--- config.mk ---
export PLATFORM = asap7
export DESIGN_NAME = gcd_unit_flat
export DESIGN_NICKNAME = d
export VERILOG_FILES = /design/src/rtl/gcd_pkg.sv /design/src/rtl/gcd_if.sv /design/src/rtl/gcd_datapath.sv /design/src/rtl/gcd_unit.sv /design/src/flat_wrapper.sv
export SDC_FILE = /design/constraint.sdc
export NUM_CORES = 1
export LEC_CHECK = 0
export ABC_AREA = 1
export BUFFER_PORTS_ARGS = -buffer_cell BUFx4_ASAP7_75t_R
export CELL_PAD_IN_SITES_DETAIL_PLACEMENT = 0
export CELL_PAD_IN_SITES_GLOBAL_PLACEMENT = 1
export CORE_MARGIN = 1
export CORE_UTILIZATION = 52
export CORNER = TC
export DETAILED_ROUTE_END_ITERATION = 10
export HOLD_SLACK_MARGIN = 10.0
export PLACE_DENSITY = 0.95
export SYNTH_ARGS = -nofsm -noshare
export SYNTH_HDL_FRONTEND = slang
export SYNTH_HIERARCHICAL = 1
export SYNTH_MINIMUM_KEEP_SIZE = 0
export SYNTH_SLANG_ARGS = --single-unit
--- constraint.sdc ---
# times in ps, capacitances in fF
create_clock -name clk -period 930 [get_ports clk]
set_input_delay 46.5 -clock clk [delete_from_list [all_inputs] [get_ports clk]]
set_output_delay 46.5 -clock clk [all_outputs]
set_load 1 [all_outputs]
--- src/rtl/gcd_pkg.sv ---
// Shared types and constants for the GCD unit: FSM state encoding and default operand width.
package gcd_pkg;
  localparam int GCD_WIDTH = 8;

  typedef enum logic [1:0] {
    IDLE    = 2'd0,
    LOAD_B  = 2'd1,
    COMPARE = 2'd2,
    DONE    = 2'd3
  } state_t;
endpackage

--- src/rtl/gcd_if.sv ---
// Request/result bundle of the GCD unit: the operand bus and start request in, the result and done flag out.
interface gcd_if
  import gcd_pkg::*;
#(
  parameter int WIDTH = GCD_WIDTH
);
  logic             start;
  logic [WIDTH-1:0] data_in;
  logic             done;
  logic [WIDTH-1:0] gcd_out;

  modport master (output start, output data_in, input done, input gcd_out);
  modport slave  (input start, input data_in, output done, output gcd_out);
endinterface

--- src/rtl/gcd_datapath.sv ---
// Operand registers, larger-minus-smaller subtractors, input mux, comparison flags and result register.
module gcd_datapath #(
  parameter int WIDTH = 8
) (
  input  logic             clk,
  input  logic             rst_n,
  input  logic [WIDTH-1:0] data_in,
  input  logic             ld_a,
  input  logic             ld_b,
  input  logic             sel_sub,
  input  logic             ld_res,
  output logic             gt,
  output logic             lt,
  output logic             eq,
  output logic             zero,
  output logic [WIDTH-1:0] result
);
  logic [WIDTH-1:0] a;
  logic [WIDTH-1:0] b;
  logic [WIDTH-1:0] a_minus_b;
  logic [WIDTH-1:0] b_minus_a;

  assign gt   = (a > b);
  assign lt   = (a < b);
  assign eq   = (a == b);
  assign zero = (a == '0) || (b == '0);

  // Each difference is only selected when its minuend is the larger operand, so it never wraps.
  assign a_minus_b = a - b;
  assign b_minus_a = b - a;

  always_ff @(posedge clk or negedge rst_n) begin
    if (!rst_n) begin
      a      <= '0;
      b      <= '0;
      result <= '0;
    end else begin
      if (ld_a)   a      <= sel_sub ? a_minus_b : data_in;
      if (ld_b)   b      <= sel_sub ? b_minus_a : data_in;
      if (ld_res) result <= zero ? (a | b) : a;
    end
  end
endmodule

--- src/rtl/gcd_unit.sv ---
// Subtractive GCD engine: FSM sequencing operand capture, one subtraction per cycle, and result hold.
module gcd_unit
  import gcd_pkg::*;
#(
  parameter int WIDTH = GCD_WIDTH
) (
  input logic   clk,
  input logic   rst_n,
  gcd_if.slave  bus
);
  state_t state, state_nxt;
  logic   ld_a, ld_b, sel_sub, ld_res;
  logic   gt, lt, eq, zero;
  logic [WIDTH-1:0] result;

  gcd_datapath #(.WIDTH(WIDTH)) u_dp (
    .clk     (clk),
    .rst_n   (rst_n),
    .data_in (bus.data_in),
    .ld_a    (ld_a),
    .ld_b    (ld_b),
    .sel_sub (sel_sub),
    .ld_res  (ld_res),
    .gt      (gt),
    .lt      (lt),
    .eq      (eq),
    .zero    (zero),
    .result  (result)
  );

  always_ff @(posedge clk or negedge rst_n) begin
    if (!rst_n) state <= IDLE;
    else        state <= state_nxt;
  end

  always_comb begin
    state_nxt = state;
    ld_a      = 1'b0;
    ld_b      = 1'b0;
    sel_sub   = 1'b0;
    ld_res    = 1'b0;
    unique case (state)
      IDLE: begin
        if (bus.start) begin
          ld_a      = 1'b1;
          state_nxt = LOAD_B;
        end
      end
      LOAD_B: begin
        ld_b      = 1'b1;
        state_nxt = COMPARE;
      end
      COMPARE: begin
        if (zero || eq) begin
          ld_res    = 1'b1;
          state_nxt = DONE;
        end else if (gt) begin
          ld_a    = 1'b1;
          sel_sub = 1'b1;
        end else if (lt) begin
          ld_b    = 1'b1;
          sel_sub = 1'b1;
        end
      end
      DONE: begin
        // A held start keeps the result presented; the request must drop before a new run.
        if (!bus.start) state_nxt = IDLE;
      end
      default: state_nxt = IDLE;
    endcase
  end

  // done decodes the state register directly, so it is as registered as the state itself.
  assign bus.done    = (state == DONE);
  assign bus.gcd_out = result;
endmodule

--- src/flat_wrapper.sv ---
// flat-port wrapper written by rule: the top's interface ports become plain ports
module gcd_unit_flat import gcd_pkg::*;
#(
  parameter int WIDTH = GCD_WIDTH
)
  (clk, rst_n, bus_start, bus_data_in, bus_done, bus_gcd_out);
  gcd_if #(.WIDTH(WIDTH)) bus_i ();
  input logic clk;
  input logic rst_n;
  input wire logic [$bits(bus_i.start)-1:0] bus_start;
  input wire logic [$bits(bus_i.data_in)-1:0] bus_data_in;
  output wire logic [$bits(bus_i.done)-1:0] bus_done;
  output wire logic [$bits(bus_i.gcd_out)-1:0] bus_gcd_out;
  assign bus_i.start = bus_start;
  assign bus_i.data_in = bus_data_in;
  assign bus_done = bus_i.done;
  assign bus_gcd_out = bus_i.gcd_out;
  gcd_unit #(.WIDTH(WIDTH)) u_core (.clk(clk), .rst_n(rst_n), .bus(bus_i));
endmodule
--- asap7_excerpts/config.mk ---
# From asap7/config.mk (excerpt)
# A value set with ?= is a default, which the design's own settings replace.
export DONT_USE_CELLS          = *x1p*_ASAP7* *xp*_ASAP7*
export DONT_USE_CELLS          += SDF* ICG*
export MIN_ROUTING_LAYER       ?= M2
export MIN_CLK_ROUTING_LAYER   ?= M4
export MAX_ROUTING_LAYER       ?= M7
--- asap7_excerpts/tech.lef ---
# From asap7/lef/asap7_tech_1x_201209.lef (excerpt)
LAYER M2
  TYPE ROUTING ;
  DIRECTION HORIZONTAL ;
  WIDTH 0.018 ;
  PITCH 0.045 0.036 ;
END M2
LAYER M3
  TYPE ROUTING ;
  DIRECTION VERTICAL ;
  PITCH 0.036 ;
  WIDTH 0.018 ;
END M3
LAYER M4
  TYPE ROUTING ;
  DIRECTION HORIZONTAL ;
  PITCH 0.048 ;
  WIDTH 0.024 ;
END M4
LAYER M5
  TYPE ROUTING ;
  DIRECTION VERTICAL ;
  PITCH 0.048 ;
  WIDTH 0.024 ;
END M5
LAYER M6
  TYPE ROUTING ;
  DIRECTION HORIZONTAL ;
  PITCH 0.064 ;
  WIDTH 0.032 ;
END M6
LAYER M7
  TYPE ROUTING ;
  DIRECTION VERTICAL ;
  PITCH 0.064 ;
  WIDTH 0.032 ;
  TYPE ROUTING ;
  DIRECTION VERTICAL ;
END M7
# From asap7/lef/asap7sc7p5t_28_R_1x_220121a.lef (excerpt)
SITE asap7sc7p5t
  CLASS CORE ;
  SIZE 0.054 BY 0.270 ;
END asap7sc7p5t
--- asap7_excerpts/setRC.tcl ---
# From asap7/setRC.tcl (excerpt)
# Resistance in kohm and capacitance in fF, per um of wire. Final timing uses extracted values instead.
set_layer_rc -layer M2 -resistance 4.62311E-02 -capacitance 1.84542E-01
set_layer_rc -layer M3 -resistance 3.63251E-02 -capacitance 1.53955E-01
set_layer_rc -layer M4 -resistance 2.03083E-02 -capacitance 1.89434E-01
set_layer_rc -layer M5 -resistance 1.93005E-02 -capacitance 1.71593E-01
set_layer_rc -layer M6 -resistance 1.18619E-02 -capacitance 1.76146E-01
set_layer_rc -layer M7 -resistance 1.25311E-02 -capacitance 1.47030E-01
set_wire_rc -signal -resistance 3.23151E-02 -capacitance 1.73323E-01
set_wire_rc -clock -resistance 5.13971E-02 -capacitance 1.44549E-01
--- asap7_excerpts/cells.lib ---
/* Excerpt of the cell library that the flow read, with its values unchanged. It holds, for a
   selection of cell families, the type with the most instances after synthesis (run 1). It also
   covers part of the worst setup path after synthesis (run 1). Delay tables are given for some arcs
   of that path. Of an arc's conditions, only those that set its delay on the path are kept. Units
   and nominal conditions, the same in each file, are given once. Everything else is left out. */
/* asap7/lib/NLDM/asap7sc7p5t_AO_RVT_TT_nldm_211120.lib.gz */
library (asap7sc7p5t_AO_RVT_TT_nldm_211120) {
  delay_model : table_lookup;
  capacitive_load_unit (1,ff);
  leakage_power_unit : "1pW";
  time_unit : "1ps";
  voltage_unit : "1V";
  nom_temperature : 25;
  nom_voltage : 0.7;
  operating_conditions (PVT_0P7V_25C) {
    process : 1;
    temperature : 25;
    voltage : 0.7;
  }
  lu_table_template (delay_template_7x7_x1) {
    variable_1 : input_net_transition;
    variable_2 : total_output_net_capacitance;
  }
  cell (AOI22x1_ASAP7_75t_R) {
    area : 0.1458;
    pin (Y) {
      direction : output;
      function : "(!A1 * !B1) + (!A1 * !B2) + (!A2 * !B1) + (!A2 * !B2)";
      timing () {
        related_pin : "A1";
        timing_sense : negative_unate;
        timing_type : combinational;
        when : "(A2 * !B1 * B2)";
        cell_rise (delay_template_7x7_x1) {
          index_1 ("5, 10, 20, 40, 80, 160, 320");
          index_2 ("0.72, 1.44, 2.88, 5.76, 11.52, 23.04, 46.08");
          values ( \
            "11.9119, 14.7944, 20.4675, 31.5517, 53.8371, 98.3511, 187.298", \
            "13.4671, 16.2795, 21.9678, 33.1668, 55.4268, 99.8617, 188.826", \
            "16.7676, 19.6, 25.3211, 36.3943, 58.5969, 103.19, 192.053", \
            "21.9126, 25.5721, 31.938, 43.2274, 65.4232, 109.912, 199.118", \
            "28.8162, 33.653, 42.343, 56.1281, 79.0541, 123.412, 211.891", \
            "38.3388, 44.8957, 56.3302, 74.6588, 104.421, 150.916, 240.135", \
            "51.9331, 60.1786, 75.2712, 100.159, 138.981, 200.812, 295.481" \
          );
        }
      }
    }
    pin (A1) {
      direction : input;
      capacitance : 1.07125;
      rise_capacitance : 1.07125;
      fall_capacitance : 1.05369;
    }
    pin (A2) {
      direction : input;
      capacitance : 1.20547;
      rise_capacitance : 1.20541;
      fall_capacitance : 1.20547;
    }
    pin (B1) {
      direction : input;
      capacitance : 0.977455;
      rise_capacitance : 0.977455;
      fall_capacitance : 0.976512;
    }
    pin (B2) {
      direction : input;
      capacitance : 1.12135;
      rise_capacitance : 1.10734;
      fall_capacitance : 1.12135;
    }
  }
}
/* asap7/lib/NLDM/asap7sc7p5t_INVBUF_RVT_TT_nldm_220122.lib.gz */
library (asap7sc7p5t_INVBUF_RVT_TT_nldm_211120) {
  cell (INVx1_ASAP7_75t_R) {
    area : 0.04374;
    leakage_power () {
      value : 51.1588;
    }
    pin (Y) {
      direction : output;
      function : "!A";
    }
    pin (A) {
      direction : input;
      capacitance : 0.619928;
      rise_capacitance : 0.619928;
      fall_capacitance : 0.619647;
    }
  }
}
/* asap7/lib/NLDM/asap7sc7p5t_OA_RVT_TT_nldm_211120.lib.gz */
library (asap7sc7p5t_OA_RVT_TT_nldm_211120) {
  lu_table_template (delay_template_7x7_x1) {
    variable_1 : input_net_transition;
    variable_2 : total_output_net_capacitance;
  }
  cell (OAI21x1_ASAP7_75t_R) {
    area : 0.11664;
    pin (Y) {
      direction : output;
      function : "(!A1 * !A2) + (!B)";
      timing () {
        related_pin : "A2";
        timing_sense : negative_unate;
        timing_type : combinational;
        cell_fall (delay_template_7x7_x1) {
          index_1 ("5, 10, 20, 40, 80, 160, 320");
          index_2 ("0.72, 1.44, 2.88, 5.76, 11.52, 23.04, 46.08");
          values ( \
            "7.93771, 10.0274, 14.1564, 22.3488, 38.6922, 71.3622, 136.674", \
            "9.15038, 11.2579, 15.4091, 23.6117, 39.9646, 72.624, 137.934", \
            "11.1191, 13.4981, 17.8524, 26.0543, 42.4635, 75.1129, 140.378", \
            "14.0621, 16.9359, 21.9755, 30.9006, 47.2554, 79.7916, 145.194", \
            "17.9028, 21.7487, 28.0838, 38.6772, 56.7831, 89.4328, 155.082", \
            "22.6691, 27.8013, 36.4449, 50.1675, 72.1214, 108.749, 174.267", \
            "28.2211, 35.3071, 47.0391, 65.5644, 94.2023, 138.655, 212.516" \
          );
        }
      }
    }
    pin (A1) {
      direction : input;
      capacitance : 1.1124;
      rise_capacitance : 1.1124;
      fall_capacitance : 1.09705;
    }
    pin (A2) {
      direction : input;
      capacitance : 0.952497;
      rise_capacitance : 0.952497;
      fall_capacitance : 0.952422;
    }
    pin (B) {
      direction : input;
      capacitance : 1.25069;
      rise_capacitance : 1.24855;
      fall_capacitance : 1.25069;
    }
  }
}
/* asap7/lib/NLDM/asap7sc7p5t_SIMPLE_RVT_TT_nldm_211120.lib.gz */
library (asap7sc7p5t_SIMPLE_RVT_TT_nldm_211120) {
  lu_table_template (delay_template_7x7_x1) {
    variable_1 : input_net_transition;
    variable_2 : total_output_net_capacitance;
  }
  cell (NAND2x1_ASAP7_75t_R) {
    area : 0.08748;
    leakage_power () {
      value : 91.2355;
    }
    pin (Y) {
      direction : output;
      function : "(!A) + (!B)";
    }
    pin (A) {
      direction : input;
      capacitance : 0.990183;
      rise_capacitance : 0.990183;
      fall_capacitance : 0.953971;
    }
    pin (B) {
      direction : input;
      capacitance : 0.990331;
      rise_capacitance : 0.988843;
      fall_capacitance : 0.990331;
    }
  }
  cell (NOR2x1_ASAP7_75t_R) {
    area : 0.08748;
    leakage_power () {
      value : 82.0628;
    }
    pin (Y) {
      direction : output;
      function : "(!A * !B)";
      timing () {
        related_pin : "B";
        timing_sense : negative_unate;
        timing_type : combinational;
        cell_fall (delay_template_7x7_x1) {
          index_1 ("5, 10, 20, 40, 80, 160, 320");
          index_2 ("0.72, 1.44, 2.88, 5.76, 11.52, 23.04, 46.08");
          values ( \
            "7.43746, 9.9339, 14.7059, 24.0768, 42.7838, 80.1094, 154.764", \
            "9.06089, 11.5417, 16.4448, 25.7787, 44.5342, 81.8424, 156.466", \
            "11.6821, 14.8341, 19.867, 29.299, 48.0189, 85.2409, 159.968", \
            "15.2783, 19.5744, 26.2043, 36.3938, 55.0684, 92.5107, 166.811", \
            "20.1884, 25.9605, 35.1044, 48.7026, 69.7167, 107.044, 181.205", \
            "26.9752, 34.8514, 47.2917, 66.0905, 94.0984, 135.964, 210.14", \
            "36.3657, 47.0843, 63.6853, 89.4632, 127.108, 184.665, 268.804" \
          );
        }
      }
    }
    pin (A) {
      direction : input;
      capacitance : 1.00136;
      rise_capacitance : 0.963743;
      fall_capacitance : 1.00136;
    }
    pin (B) {
      direction : input;
      capacitance : 1.01718;
      rise_capacitance : 1.01718;
      fall_capacitance : 1.01471;
    }
  }
}
Word-level counts from Yosys, hierarchy flattened:

Index checks and enable logic that the tools add are counted.
W data, S select, Z words.

* add/sub/neg operators: 2
* order comparisons: 2
* equality and inequality tests: 7
* multiplexer cells: 20
* bitwise logic cells: 1
* reductions and logical operators: 6

Operator list (count)
* $mux W8: 3
* $logic_not A8 Y1: 2
* $sub A8 B8 Y8: 2
* $mux W1: 11
* $eq A8 B8 Y1: 1
* $gt A8 B8 Y1: 1
* $lt A8 B8 Y1: 1
* $or A8 B8 Y8: 1
* $pmux W2 S4: 1
* $mux W2: 3
* $eq A2 B2 Y1 const B: 2
* $ne A2 B2 Y1 const B: 2
* $pmux W1 S2: 2
* $reduce_and A3 Y1: 1
* $eq A2 B1 Y1 const B: 1
* $logic_not A2 Y1: 1
* $logic_or A1 B1 Y1: 2
* $ne A2 B1 Y1 const B: 1

* flip-flop bits (word level): 26
* input port bits: 11
* output and inout port bits: 9

Depth between registers and ports, before layout:

Gate-level depths: netlist (run 1).

* depth after elaboration: 6
* depth in mapped cells: 16
* gate-level depth less buffers: 16

Modules after synthesis:

The synthesis (run 1) kept the hierarchy.

By module, submodules not included
* gcd_datapath: instances 1, cells an instance 256, area each 31.347 µm², sequential area each 9.098 µm²
* gcd_unit: instances 1, cells an instance 27, area each 2.989 µm², sequential area each 0.758 µm²

Worst setup path before layout (run 1):

OpenSTA, ideal clock, no wires.

* kind: register to register
* from: register u_core.u_dp.b[0]
* to: register u_core.u_dp.b[3]
* library setup time: 27.3 ps
* arrival: 389.2 ps
* slack: 513.4 ps
* stages on the path, launching flop included: 16
* buffers on the path: 2
* clock period less this slack: 416.6 ps
* path through: DFFASRHQNx1 -> INVx1 -> NAND2x1 -> INVx1 -> FAx1 -> OAI21x1 -> AOI21x1 -> OAI21x1 -> OA21x2 -> NOR2x2 -> NOR2x1 -> NOR2x1 -> BUFx2 -> BUFx2 -> NAND2x1 -> AOI22x1

* word-level cells in the longest chain between the ends: 6
* elaborated cells on any way between the ends: 15

RTL lines
* start: declaration: line gcd_datapath.sv:19 `logic [WIDTH-1:0] b;`
* start signal: assignment: line gcd_datapath.sv:39 `if (ld_b) b <= sel_sub ? b_minus_a : data_in;`
* $lt A8 B8 Y1: line gcd_datapath.sv:24 `assign lt = (a < b);`
* via u_core.lt: line gcd_unit.sv:13 `logic gt, lt, eq, zero;`
* $mux W1: line gcd_unit.sv:60 `end else if (lt) begin`
* $mux W1: line gcd_unit.sv:57 `end else if (gt) begin`
* $mux W1: line gcd_unit.sv:54 `if (zero || eq) begin`
* $mux W1: line gcd_unit.sv:42 `unique case (state)`
* via u_core.sel_sub: line gcd_unit.sv:12 `logic ld_a, ld_b, sel_sub, ld_res;`
* $mux W8: line gcd_datapath.sv:39

The timed path passes the listed nets, and every way through them passes these cells.
A chain may end at the register's enable or synchronous reset.

Final worst setup path (run 1):

* from: register u_core.u_dp.b[0]
* to: register u_core.u_dp.a[0]

* word-level cells in the longest chain between the ends: 6
* elaborated cells on any way between the ends: 15

RTL lines
* $lt A8 B8 Y1: line gcd_datapath.sv:24
* via u_core.lt: line gcd_unit.sv:13
* $mux W1: line gcd_unit.sv:60
* $mux W1: line gcd_unit.sv:57
* $mux W1: line gcd_unit.sv:54
* $mux W1: line gcd_unit.sv:42
* via u_core.sel_sub: line gcd_unit.sv:12
* $mux W8: line gcd_datapath.sv:38 `if (ld_a) a <= sel_sub ? a_minus_b : data_in;`
* end signal: assignment: line gcd_datapath.sv:38
* end: declaration: line gcd_datapath.sv:18 `logic [WIDTH-1:0] a;`

The timed path passes the listed nets, and every way through them passes these cells.

The excerpt's cells in the synthesized netlist (run 1):

Instances and area
* INVx1: count 47, total area 2.056 µm²
* NOR2x1: count 34, total area 2.974 µm²
* NAND2x1: count 33, total area 2.887 µm²
* OAI21x1: count 17, total area 1.983 µm²
* AOI22x1: count 11, total area 1.604 µm²
* other types (29): count 141, total area 22.832 µm²
* all cells: count 283, total area 34.336 µm²

Slew, load and delay along the worst setup path after synthesis (run 1):

OpenSTA, ideal clock, no wires.

* kind: register to register
* launch clock arrival: 0.0 ps

Arcs
* DFFASRHQNx1: pins CLK->QN, edge in and out rise->rise, input slew 0.0 ps, load capacitance 2.68 fF, cell delay 62.1 ps
* INVx1: pins A->Y, edge in and out rise->fall, input slew 37.5 ps, load capacitance 1.54 fF, cell delay 17.7 ps
* NAND2x1: pins B->Y, edge in and out fall->rise, input slew 19.4 ps, load capacitance 1.61 fF, cell delay 17.3 ps
* INVx1: pins A->Y, edge in and out rise->fall, input slew 26.7 ps, load capacitance 2.08 fF, cell delay 17.4 ps
* FAx1: pins CI->CON, edge in and out fall->rise, input slew 19.9 ps, load capacitance 2.34 fF, cell delay 36.1 ps
* OAI21x1: pins B->Y, edge in and out rise->fall, input slew 65.4 ps, load capacitance 1.50 fF, cell delay 23.5 ps
* AOI21x1: pins A2->Y, edge in and out fall->rise, input slew 26.6 ps, load capacitance 1.79 fF, cell delay 20.0 ps
* OAI21x1: pins A2->Y, edge in and out rise->fall, input slew 28.1 ps, load capacitance 1.52 fF, cell delay 15.1 ps
* OA21x2: pins A1->Y, edge in and out fall->fall, input slew 22.6 ps, load capacitance 3.89 fF, cell delay 33.7 ps
* NOR2x2: pins A->Y, edge in and out fall->rise, input slew 19.5 ps, load capacitance 2.63 fF, cell delay 15.9 ps
* NOR2x1: pins B->Y, edge in and out rise->fall, input slew 17.9 ps, load capacitance 1.00 fF, cell delay 12.3 ps
* NOR2x1: pins A->Y, edge in and out fall->rise, input slew 15.3 ps, load capacitance 1.73 fF, cell delay 16.5 ps
* BUFx2: pins A->Y, edge in and out rise->rise, input slew 21.4 ps, load capacitance 6.23 fF, cell delay 32.9 ps
* BUFx2: pins A->Y, edge in and out rise->rise, input slew 31.0 ps, load capacitance 8.39 fF, cell delay 39.9 ps
* NAND2x1: pins A->Y, edge in and out rise->fall, input slew 40.5 ps, load capacitance 1.05 fF, cell delay 14.7 ps
* AOI22x1: pins A1->Y, edge in and out fall->rise, input slew 14.1 ps, load capacitance 0.56 fF, cell delay 14.2 ps

* arrival: 389.2 ps
* required time: 902.7 ps
* slack: 513.4 ps

==> results by group, run 1 <==
Status
  – Run status: completed

Job
  – Max cap viols: 0

Routing
  – Drc violations: 0
  – Average wire per standard cell: 1.59 um
  – Starting DRT DRC Count: 50
  – WL final: 600 um
  – DR vias: 2338
  – Vias per Instance: 6.20
  – M4 routed WL: 46 um
  – M3 wire len: 302 um
  – TritonRoute pass-1 iters: 2
  – M2 Routed Length: 237 um
  – Post-route antenna net violation count: 0

Worst setup path
  – CP bufs+invs: 3
  – Crit Path Class: flip-flop to flip-flop
  – Register-to-Register Path Depth: 16
  – CP max FO: 20
  – Crit path max-delay cell type: NOR2x1
  – Worst setup EP type: flip-flop
  – CP top delay family: simple AND/OR/NAND/NOR gates
  – Cell chain of the critical path: INVx1, NAND2x1, INVx1, FAx1, OAI21x1, AOI21x1, OAI21x1, OA21x2, NOR2x2, NOR2x1, NOR2x1, INVx2, OR3x1, OAI21x1, NOR2x1, AO21x1
  – Slowest stage delay, CP: 82 ps
  – Crit path DAT: 599 ps
  – Worst setup SP type: flip-flop
  – Crit. path cell count: 16
  – Required time of the worst setup path: 984 ps

Global route
  – Top Usage Layer GRT: M2
  – Remaining Overflow, GRT: 0
  – First-pass GRT wire length: 1.00 mm
  – M3 GRT Util: 0.157
  – GR Layer Usage M2: 0.182
  – M4 Usage GRT: 0.0122
  – Number of global-route vias before repair: 2167
  – Total GRT Usage: 0.0765
  – Pin count of the biggest net entering global routing: 27

Cells and area
  – Area occupied by multi-input gates: 20.6 um2
  – Nets: 333
  – Register area: 9.86 um2
  – Area Overhead vs Synth: 11.3%
  – Commonest non-fill, non-tap cells in the layout: 47 x INVx1, 34 x NOR2x1, 33 x NAND2x1
  – Non-Filler Instances: 377
  – Fill cell count: 340
  – Share of post-route cells with drive strength above 1: 0.235
  – N_diodes: 0
  – Most common cell after layout, fill and taps aside: INVx1

Synthesis
  – Seq/Total Area, Yosys: 0.287
  – Post-synth top area share: 0.287
  – Netlist cell types: 34
  – Gate Count Post-Synth: 283
  – Synth area leader: DFFASRHQNx1
  – Yosys warns: 34
  – Mean Syn Cell Area: 0.121 um2
  – Synth Cell Area: 34.3 um2
  – Top cells by area, synth: DFFASRHQNx1 29%, AOI21x1 8.8%, NOR2x1 8.7%
  – Synthesized flop and latch total: 26

Placed design
  – Gpl congestion: 0.560
  – Port bufs: 19
  – Post-Place Worst Slack: 393 ps
  – Number of cells after detailed placement: 372
  – Final HPWL from detailed placement: 486 um

Floorplan
  – Core ar.: 63.0 um2
  – Die width: 10.1 um
  – Initial core utilization: 0.545
  – Die Ht: 10.1 um
  – I/O pin cnt: 20
  – Die area: 103 um2
  – Site row count: 29

Clock tree
  – Postcts setup bufs: 0
  – Clock Latency Late Sink: 52 ps
  – CTS tree: done
  – Root buf cell: BUFx2
  – Clock Path Buffers: 2
  – Post_cts resized: 0
  – H-Tree Depth: 1
  – Clock Pin Slew Worst Setup and Hold Paths: 45 ps
  – CTS Buf Count: 3
  – Sinks on Clock Net: 26

Timing
  – Setup Skew: 5.89 ps
  – Final setup viols: 0
  – Final Cycle Share: 0.586
  – Slew HR: 0.441
  – Setup TNS Final: 0 ps
  – RSZ-0062 raised after global routing: no
  – Least-Margin Pin Slew: 179 ps
  – Fin. max-slew vios: 0
  – Final min period: 545 ps
  – Fin Hold WS: 10.5 ps
  – Hold Vio Cnt, Final: 0
  – FMAX: 1830 MHz
  – Final worst-path setup slack: 385 ps

Worst hold path
  – Class of the worst hold path: input pin to async pin
## final timing paths
path / slack, ps / end / from
worst max-delay path: 385 / u_core/u_dp/a[0] / u_core/u_dp/b[0]
worst min-delay path: 10 / u_core/u_dp/result[1] / rst_n
worst max register to register: 385 / u_core/u_dp/a[0] / u_core/u_dp/b[0]
worst min register to register: 55 / u_core/u_dp/result[0] / u_core/u_dp/result[0]
max in group asynchronous: 893 / u_core/u_dp/a[4] / rst_n
min in group clk: 17 / u_core/u_dp/b[2] / bus_data_in[2]
## repair_timing
item	in CTS	in global routing
hold endpoints to repair	26	0
endpoints found under the setup margin	0	0
hold buffers	1	0
## logic make-up after synthesis
group | after synthesis | share of synthesized area
and+or+nand+nor | 95 | 0.261
adders and majority gates | 3 | 0.0157
AOI/OAI and AO/OA | 81 | 0.277
xor gates and xnor gates | 10 | 0.0471
DFF | 26 | 0.287
other | 2 | 0.00255
buffers and inverters | 66 | 0.110
## layer usage
| metal | share of wire | up-vias |
|---|---|---|
| M7 | 0 | - |
| M6 | 0 | 0 |
| M5 | 0.023 | 0 |
| M4 | 0.077 | 8 |
| M3 | 0.50 | 117 |
| M2 | 0.40 | 1276 |
| M1 | - | 937 |
## registers in the layout, summed over array words and instances (netlist names)
signal,count
u_core/state,2
u_core/u_dp/a,8
u_core/u_dp/b,8
u_core/u_dp/result,8
## through the flow
| stage | utilization | area (um2) |
|---|---|---|
| final | 0.607 | 38.2 |
| after global routing | 0.607 | 38.2 |
| after CTS | 0.607 | 38.2 |
| after detailed placement | 0.599 | 37.7 |
| after global placement | 0.599 | 37.7 |
| after floorplan | - | 35.4 |
## Yosys cell counts
| master | instances |
|---|---|
| NAND2x1 | 33 |
| INVx4 | 1 |
| DFFASRHQNx1 | 26 |
| XNOR2x2 | 5 |
| MAJx2 | 1 |
| OAI21x1 | 17 |
| OA21x2 | 12 |
| NOR2x2 | 2 |
| BUFx2 | 5 |
| XOR2x2 | 4 |
| TIEHIx1 | 2 |
| NAND2x2 | 2 |
| AND5x2 | 1 |
| OR2x2 | 1 |
| XNOR2x1 | 1 |
| AND3x1 | 2 |
| OA22x2 | 2 |
| OR2x6 | 1 |
| FAx1 | 2 |
| AOI22x1 | 11 |
| NOR3x1 | 1 |
| AND4x1 | 4 |
| AO21x1 | 9 |
| BUFx6f | 4 |
| INVx1 | 47 |
| AOI21x1 | 26 |
| AND2x2 | 11 |
| NOR2x1 | 34 |
| BUFx3 | 1 |
| AOI211x1 | 2 |
| INVx2 | 6 |
| BUFx4f | 2 |
| OR3x1 | 3 |
| OA211x2 | 2 |
## layout make-up
cell class / count / share of cell area
Multi-Input combinational cell: 189 / 0.540
Sequential cell: 26 / 0.258
Inverter: 54 / 0.0652
Timing Repair Buffer: 20 / 0.0527
Tap cell: 58 / 0.0443
Tie cell: 26 / 0.0298
Clock buffer: 4 / 0.0103
Power of run 1 is not shown: default switching activity piles up to over one toggle a cycle in this logic, so the estimate is an artifact.
==> run 2, diff against run 1 <==
--- a/config.mk
+++ b/config.mk
@@ -10,11 +10,11 @@
 export CELL_PAD_IN_SITES_DETAIL_PLACEMENT = 0
 export CELL_PAD_IN_SITES_GLOBAL_PLACEMENT = 1
 export CORE_MARGIN = 1
-export CORE_UTILIZATION = 52
+export CORE_UTILIZATION = 48
 export CORNER = TC
 export DETAILED_ROUTE_END_ITERATION = 10
 export HOLD_SLACK_MARGIN = 10.0
-export PLACE_DENSITY = 0.95
+export PLACE_DENSITY = 0.93
 export SYNTH_ARGS = -nofsm -noshare
 export SYNTH_HDL_FRONTEND = slang
 export SYNTH_HIERARCHICAL = 1
==> constraint.sdc (replaced) <==
# times in ps, capacitances in fF
create_clock -name clk -period 570 [get_ports clk]
set_input_delay 28.5 -clock clk [delete_from_list [all_inputs] [get_ports clk]]
set_output_delay 28.5 -clock clk [all_outputs]
set_load 1 [all_outputs]
==> results by group, run 2 (synthesis gave the netlist of run 1 again) <==
Status
  – Run status: completed (unchanged)

Routing
  – Drc violations: 0 (unchanged)
  – WL final: 629 um (was 600 um)
  – Starting DRT DRC Count: 47 (was 50)
  – M3 wire len: 317 um (was 302 um)
  – TritonRoute pass-1 iters: 2 (unchanged)
  – DR vias: 2398 (was 2338)
  – M2 Routed Length: 250 um (was 237 um)
  – Average wire per standard cell: 1.63 um (was 1.59 um)
  – Post-route antenna net violation count: 0 (unchanged)
  – M4 routed WL: 50 um (was 46 um)
  – Vias per Instance: 6.23 (was 6.20)

Placed design
  – Port bufs: 19 (unchanged)
  – Gpl congestion: 0.564 (was 0.560)
  – Area post-placement: 38.0 um2 (was 37.7 um2)
  – Final HPWL from detailed placement: 496 um (was 486 um)

Worst hold path
  – Class of the worst hold path: input pin to flip-flop (was input pin to async pin)

Clock tree
  – CTS Buf Count: 3 (unchanged)
  – Clock Latency Late Sink: 51 ps (was 52 ps)
  – Sinks on Clock Net: 26 (unchanged)
  – Clock Pin Slew Worst Setup and Hold Paths: 46 ps (was 45 ps)
  – CTS tree: done (unchanged)
  – H-Tree Depth: 1 (unchanged)
  – Clock Path Buffers: 2 (unchanged)
  – Root buf cell: BUFx2 (unchanged)
  – Postcts setup bufs: 0 (unchanged)

Global route
  – First-pass GRT wire length: 1.05 mm (was 1.00 mm)
  – Total GRT Usage: 0.0742 (was 0.0765)
  – Number of global-route vias before repair: 2183 (was 2167)
  – Pin count of the biggest net entering global routing: 27 (unchanged)
  – Remaining Overflow, GRT: 0 (unchanged)

Worst setup path
  – Worst setup EP type: flip-flop (unchanged)
  – Worst setup SP type: flip-flop (unchanged)
  – Required time of the worst setup path: 609 ps (was 984 ps)
  – CP max FO: 11 (was 20)
  – Crit Path Class: flip-flop to flip-flop (unchanged)
  – Crit path DAT: 499 ps (was 599 ps)
  – Crit path max-delay cell type: DFFASRHQNx1 (was NOR2x1)
  – CP bufs+invs: 3 (unchanged)
  – Cell chain of the critical path: INVx1, NAND2x1, INVx1, FAx1, OAI21x1, AOI21x1, OAI21x1, OA21x2, NOR2x2, NAND2x1, AOI21x1, INVx1, AND2x2, AOI21x1 (was INVx1, NAND2x1, INVx1, FAx1, OAI21x1, AOI21x1, OAI21x1, OA21x2, NOR2x2, NOR2x1, NOR2x1, INVx2, OR3x1, OAI21x1, NOR2x1, AO21x1)
  – Slowest stage delay, CP: 78 ps (was 82 ps)
  – CP top delay family: compound AO/OA/AOI/OAI gates (was simple AND/OR/NAND/NOR gates)

Timing
  – Final min period: 460 ps (was 545 ps)
  – Fin Hold WS: 15.6 ps (was 10.5 ps)
  – RSZ-0062 raised after global routing: no (unchanged)
  – Setup TNS Final: 0 ps (unchanged)
  – Final setup viols: 0 (unchanged)
  – Slew HR: 0.631 (was 0.441)
  – Setup Skew: 4.66 ps (was 5.89 ps)
  – Final Cycle Share: 0.807 (was 0.586)
  – FMAX: 2170 MHz (was 1830 MHz)
  – Least-Margin Pin Slew: 118 ps (was 179 ps)
  – Hold Vio Cnt, Final: 0 (unchanged)
  – Fin. max-slew vios: 0 (unchanged)

Floorplan
  – Die Ht: 10.5 um (was 10.1 um)
  – Die area: 109 um2 (was 103 um2)
  – Initial core utilization: 0.487 (was 0.545)
  – Site row count: 31 (was 29)
  – Core ar.: 70.5 um2 (was 63.0 um2)
  – Die width: 10.5 um (was 10.1 um)
  – I/O pin cnt: 20 (unchanged)

Cells and area
  – Largest registers: u_core/u_dp/a: 8 flops, u_core/u_dp/b: 8 flops, u_core/u_dp/result: 8 flops (unchanged)
  – Area Overhead vs Synth: 12.3% (was 11.3%)
  – Most common cell after layout, fill and taps aside: INVx1 (unchanged)
  – Register area: 9.86 um2 (unchanged)
  – Area occupied by multi-input gates: 20.6 um2 (unchanged)
  – Commonest non-fill, non-tap cells in the layout: 47 x INVx1, 34 x NOR2x1, 33 x NAND2x1 (unchanged)
  – Design Area, Final: 38.5 um2 (was 38.2 um2)
  – Fill cell count: 376 (was 340)
  – Nets: 338 (was 333)
  – Share of post-route cells with drive strength above 1: 0.245 (was 0.235)
  – N_diodes: 0 (unchanged)

Job
  – Max cap viols: 0 (unchanged)
-- run 2: cell count changes in the layout (fill, tap and decap cells not counted) --
cell and delta:
BUFx3 +2, BUFx2 +3, BUFx8 -1
-- run 2: worst register-to-register path, stage by stage, from the launching register on --
cell         delay, ps
DFFASRHQNx1         78
INVx1               19
NAND2x1             19
INVx1               19
FAx1                41
OAI21x1             26
AOI21x1             22
OAI21x1             17
OA21x2              35
NOR2x2              17
NAND2x1             12
AOI21x1             49
INVx1               49
AND2x2              35
AOI21x1             12
-- run 2: cell type report --
cell class | instances | area share
clock buffers | 3 | 0.00567
inverters | 54 | 0.0647
multi-input cells | 189 | 0.535
flip-flops and latches | 26 | 0.256
well taps | 62 | 0.0469
tie cells | 26 | 0.0295
repair buffers | 25 | 0.0624
-- run 2: final timing paths --
path | endpoint | depth (start not counted) | startpoint | slack (ps)
max | u_core/u_dp/a[7] | 14 | u_core/u_dp/b[0] | 110
min | u_core/u_dp/a[3] | 4 | bus_data_in[3] | 16
max reg2reg | u_core/u_dp/a[7] | 14 | u_core/u_dp/b[0] | 110
min reg2reg | u_core/u_dp/result[1] | 1 | u_core/u_dp/result[1] | 56
max in group asynchronous | u_core/u_dp/a[5] | 3 | rst_n | 516
min in group asynchronous | u_core/u_dp/result[0] | 3 | rst_n | 25
-- run 2: routing by layer --
layer / track usage / vias to the layer above / part of all wire
M1: - / 945 / -
M2: 0.184 / 1318 / 0.40
M3: 0.151 / 126 / 0.50
M4: 0.00808 / 9 / 0.079
M5: 0.0161 / 0 / 0.016
M6: 0 / 0 / 0
M7: 0 / - / 0
-- run 2: per-stage QoR --
stage	util	cells	setup slack [ps]
2_1_floorplan	-	307	153
5_1_grt	0.547	385	87.9
4_1_cts	0.547	385	112
6_report	0.547	385	110
3_3_place_gp	0.539	378	125
3_5_place_dp	0.539	378	115
-- run 2: what timing repair did --
| item | in CTS | in global routing |
|---|---|---|
| hold buffers | 4 | 0 |
| hold endpoints to repair | 28 | 0 |
| resized for setup | 0 | 0 |
Power of run 2 is left out for the same reason.
==> run 3, diff against run 2 <==
--- a/config.mk
+++ b/config.mk
@@ -10,11 +10,11 @@
 export CELL_PAD_IN_SITES_DETAIL_PLACEMENT = 0
 export CELL_PAD_IN_SITES_GLOBAL_PLACEMENT = 1
 export CORE_MARGIN = 1
-export CORE_UTILIZATION = 48
+export CORE_UTILIZATION = 43
 export CORNER = TC
 export DETAILED_ROUTE_END_ITERATION = 10
 export HOLD_SLACK_MARGIN = 10.0
-export PLACE_DENSITY = 0.93
+export PLACE_DENSITY = 0.89
 export SYNTH_ARGS = -nofsm -noshare
 export SYNTH_HDL_FRONTEND = slang
 export SYNTH_HIERARCHICAL = 1
==> constraint.sdc (replaced) <==
# times in ps, capacitances in fF
create_clock -name clk -period 405 [get_ports clk]
set_input_delay 20.25 -clock clk [delete_from_list [all_inputs] [get_ports clk]]
set_output_delay 20.25 -clock clk [all_outputs]
set_load 1 [all_outputs]
==> results by group, run 3 (synthesis gave the netlist of run 1 again) <==
Routing
  – M4 routed WL: 40 um (was 50 um)
  – DR vias: 2458 (was 2398)
  – Average wire per standard cell: 1.54 um (was 1.63 um)
  – Starting DRT DRC Count: 19 (was 47)
  – Drc violations: 0 (unchanged)
  – M3 wire len: 317 um (unchanged)
  – Post-route antenna net violation count: 0 (unchanged)
  – WL final: 635 um (was 629 um)
  – M2 Routed Length: 265 um (was 250 um)
  – TritonRoute pass-1 iters: 3 (was 2)
  – Vias per Instance: 5.97 (was 6.23)

Global route
  – Number of global-route vias before repair: 2355 (was 2183)
  – Pin count of the biggest net entering global routing: 27 (unchanged)
  – Total GRT Usage: 0.0672 (was 0.0742)
  – First-pass GRT wire length: 1.06 mm (was 1.05 mm)
  – Remaining Overflow, GRT: 0 (unchanged)

Worst setup path
  – Worst setup EP type: flip-flop (unchanged)
  – Cell chain of the critical path: INVx1, NAND2x1, INVx2, FAx1, OAI21x1, AOI21x1, OAI21x1, OA21x2, NOR2x2, NOR2x1, NOR2x1, BUFx5, AND3x1, OA22x2 (was INVx1, NAND2x1, INVx1, FAx1, OAI21x1, AOI21x1, OAI21x1, OA21x2, NOR2x2, NAND2x1, AOI21x1, INVx1, AND2x2, AOI21x1)
  – CP top delay family: compound AO/OA/AOI/OAI gates (unchanged)
  – Crit path DAT: 439 ps (was 499 ps)
  – CP bufs+invs: 3 (unchanged)
  – Crit path max-delay cell type: DFFASRHQNx1 (unchanged)
  – Worst setup SP type: flip-flop (unchanged)
  – Crit Path Class: flip-flop to flip-flop (unchanged)
  – Required time of the worst setup path: 445 ps (was 609 ps)
  – Slowest stage delay, CP: 67 ps (was 78 ps)
  – CP max FO: 19 (was 11)

Cells and area
  – Fill cell count: 423 (was 376)
  – Area occupied by multi-input gates: 20.6 um2 (unchanged)
  – Register area: 9.86 um2 (unchanged)
  – Layout Utilization: 0.534 (was 0.547)
  – Area Overhead vs Synth: 19.0% (was 12.3%)
  – Commonest non-fill, non-tap cells in the layout: 46 x INVx1, 34 x NOR2x1, 33 x NAND2x1 (was 47 x INVx1, 34 x NOR2x1, 33 x NAND2x1)
  – Share of post-route cells with drive strength above 1: 0.302 (was 0.245)
  – N_diodes: 0 (unchanged)
  – Most common cell after layout, fill and taps aside: INVx1 (unchanged)
  – Nets: 363 (was 338)
  – Largest registers: u_core/u_dp/a: 8 flops, u_core/u_dp/b: 8 flops, u_core/u_dp/result: 8 flops (unchanged)

Floorplan
  – Initial core utilization: 0.449 (was 0.487)
  – Die area: 120 um2 (was 109 um2)
  – Die Ht: 10.9 um (was 10.5 um)
  – Core ar.: 76.5 um2 (was 70.5 um2)
  – I/O pin cnt: 20 (unchanged)
  – Site row count: 32 (was 31)
  – Die width: 10.9 um (was 10.5 um)

Timing
  – Setup Skew: 4.72 ps (was 4.66 ps)
  – Final setup viols: 0 (unchanged)
  – RSZ-0062 raised after global routing: yes (was no)
  – FMAX: 2510 MHz (was 2170 MHz)
  – Hold Vio Cnt, Final: 0 (unchanged)
  – Fin. max-slew vios: 0 (unchanged)
  – Final Cycle Share: 0.983 (was 0.807)
  – Least-Margin Pin Slew: 116 ps (was 118 ps)
  – Slew HR: 0.637 (was 0.631)
  – Final min period: 398 ps (was 460 ps)

Clock tree
  – Clock Pin Slew Worst Setup and Hold Paths: 44 ps (was 46 ps)
  – Sinks on Clock Net: 26 (unchanged)
  – CTS tree: done (unchanged)
  – Clock Latency Late Sink: 51 ps (about the same)
  – CTS Buf Count: 3 (unchanged)
  – Clock Path Buffers: 2 (unchanged)
  – H-Tree Depth: 1 (unchanged)
  – Root buf cell: BUFx2 (unchanged)

Worst hold path
  – Class of the worst hold path: input pin to flip-flop (unchanged)

Placed design
  – Port bufs: 19 (unchanged)
  – Final HPWL from detailed placement: 519 um (was 496 um)
  – Gpl congestion: 0.578 (was 0.564)

Job
  – Max cap viols: 0 (unchanged)

Status
  – Run status: completed (unchanged)
==> run 3: cell count changes in the layout (fill, tap and decap cells not counted) <==
cell and delta:
INVx2 +1, INVx1 -1, BUFx5 +1, BUFx2 +7, BUFx6f +2, BUFx3 +15
==> run 3: repair_timing <==
item | CTS | global route
pin swaps | 1 | 6
setup buffers | 0 | 3
hold buffers | 11 | 0
setup endpoints to repair | 3 | 11
resized for setup | 1 | 2
hold endpoints to repair | 38 | 0
==> run 3: worst reg2reg max path, stage by stage, from the launching register on <==
cell and delay (ps):
DFFASRHQNx1 67, INVx1 16, NAND2x1 20, INVx2 15
FAx1 35, OAI21x1 24, AOI21x1 21, OAI21x1 14
OA21x2 34, NOR2x2 17, NOR2x1 13, NOR2x1 18
BUFx5 39, AND3x1 31, OA22x2 23
==> run 3: final cells by class <==
cell class / instances / share of cell area
inverters: 54 / 0.0614
multi-input cells: 189 / 0.505
repair buffers: 50 / 0.113
clock buffers: 3 / 0.00535
tie cells: 26 / 0.0278
flip-flops and latches: 26 / 0.241
well taps: 64 / 0.0457
==> run 3: through the flow <==
stage	cells	cell area (um2)	worst slack [ps]	TNS [ps]	hold WS [ps]
3_3_place_gp	395	39.5	4.60	0	34.6
4_1_cts	409	40.6	4.69	0	10.6
6_report	412	40.9	6.70	0	11.5
3_5_place_dp	395	39.5	1.32	0	34.8
5_1_grt	412	40.9	-8.56	-48.2	10.5
2_1_floorplan	307	35.4	-3.13	-7.46	-0.913
==> run 3: path summary, 6_finish.rpt <==
kind	startpoint	to	slack (ps)	cells after the start
setup / recovery	u_core/u_dp/b[0]	u_core/u_dp/a[2]	7	14
hold / removal	bus_data_in[1]	u_core/u_dp/a[1]	12	3
setup reg to reg	u_core/u_dp/b[0]	u_core/u_dp/a[2]	7	14
hold reg to reg	u_core/u_dp/result[0]	u_core/u_dp/result[0]	56	1
max in group asynchronous	rst_n	u_core/u_dp/a[5]	358	3
min in group asynchronous	rst_n	u_core/u_dp/b[1]	17	3
==> run 3: metal layers <==
layer | global-route usage | part of all wire | up-vias
M1 | - | - | 995
M2 | 0.165 | 0.42 | 1365
M6 | 0 | 0 | 0
M4 | 0.00631 | 0.063 | 7
M3 | 0.136 | 0.50 | 91
M5 | 0.0176 | 0.019 | 0
M7 | 0 | 0 | -
Power of run 3 is left out for the same reason.
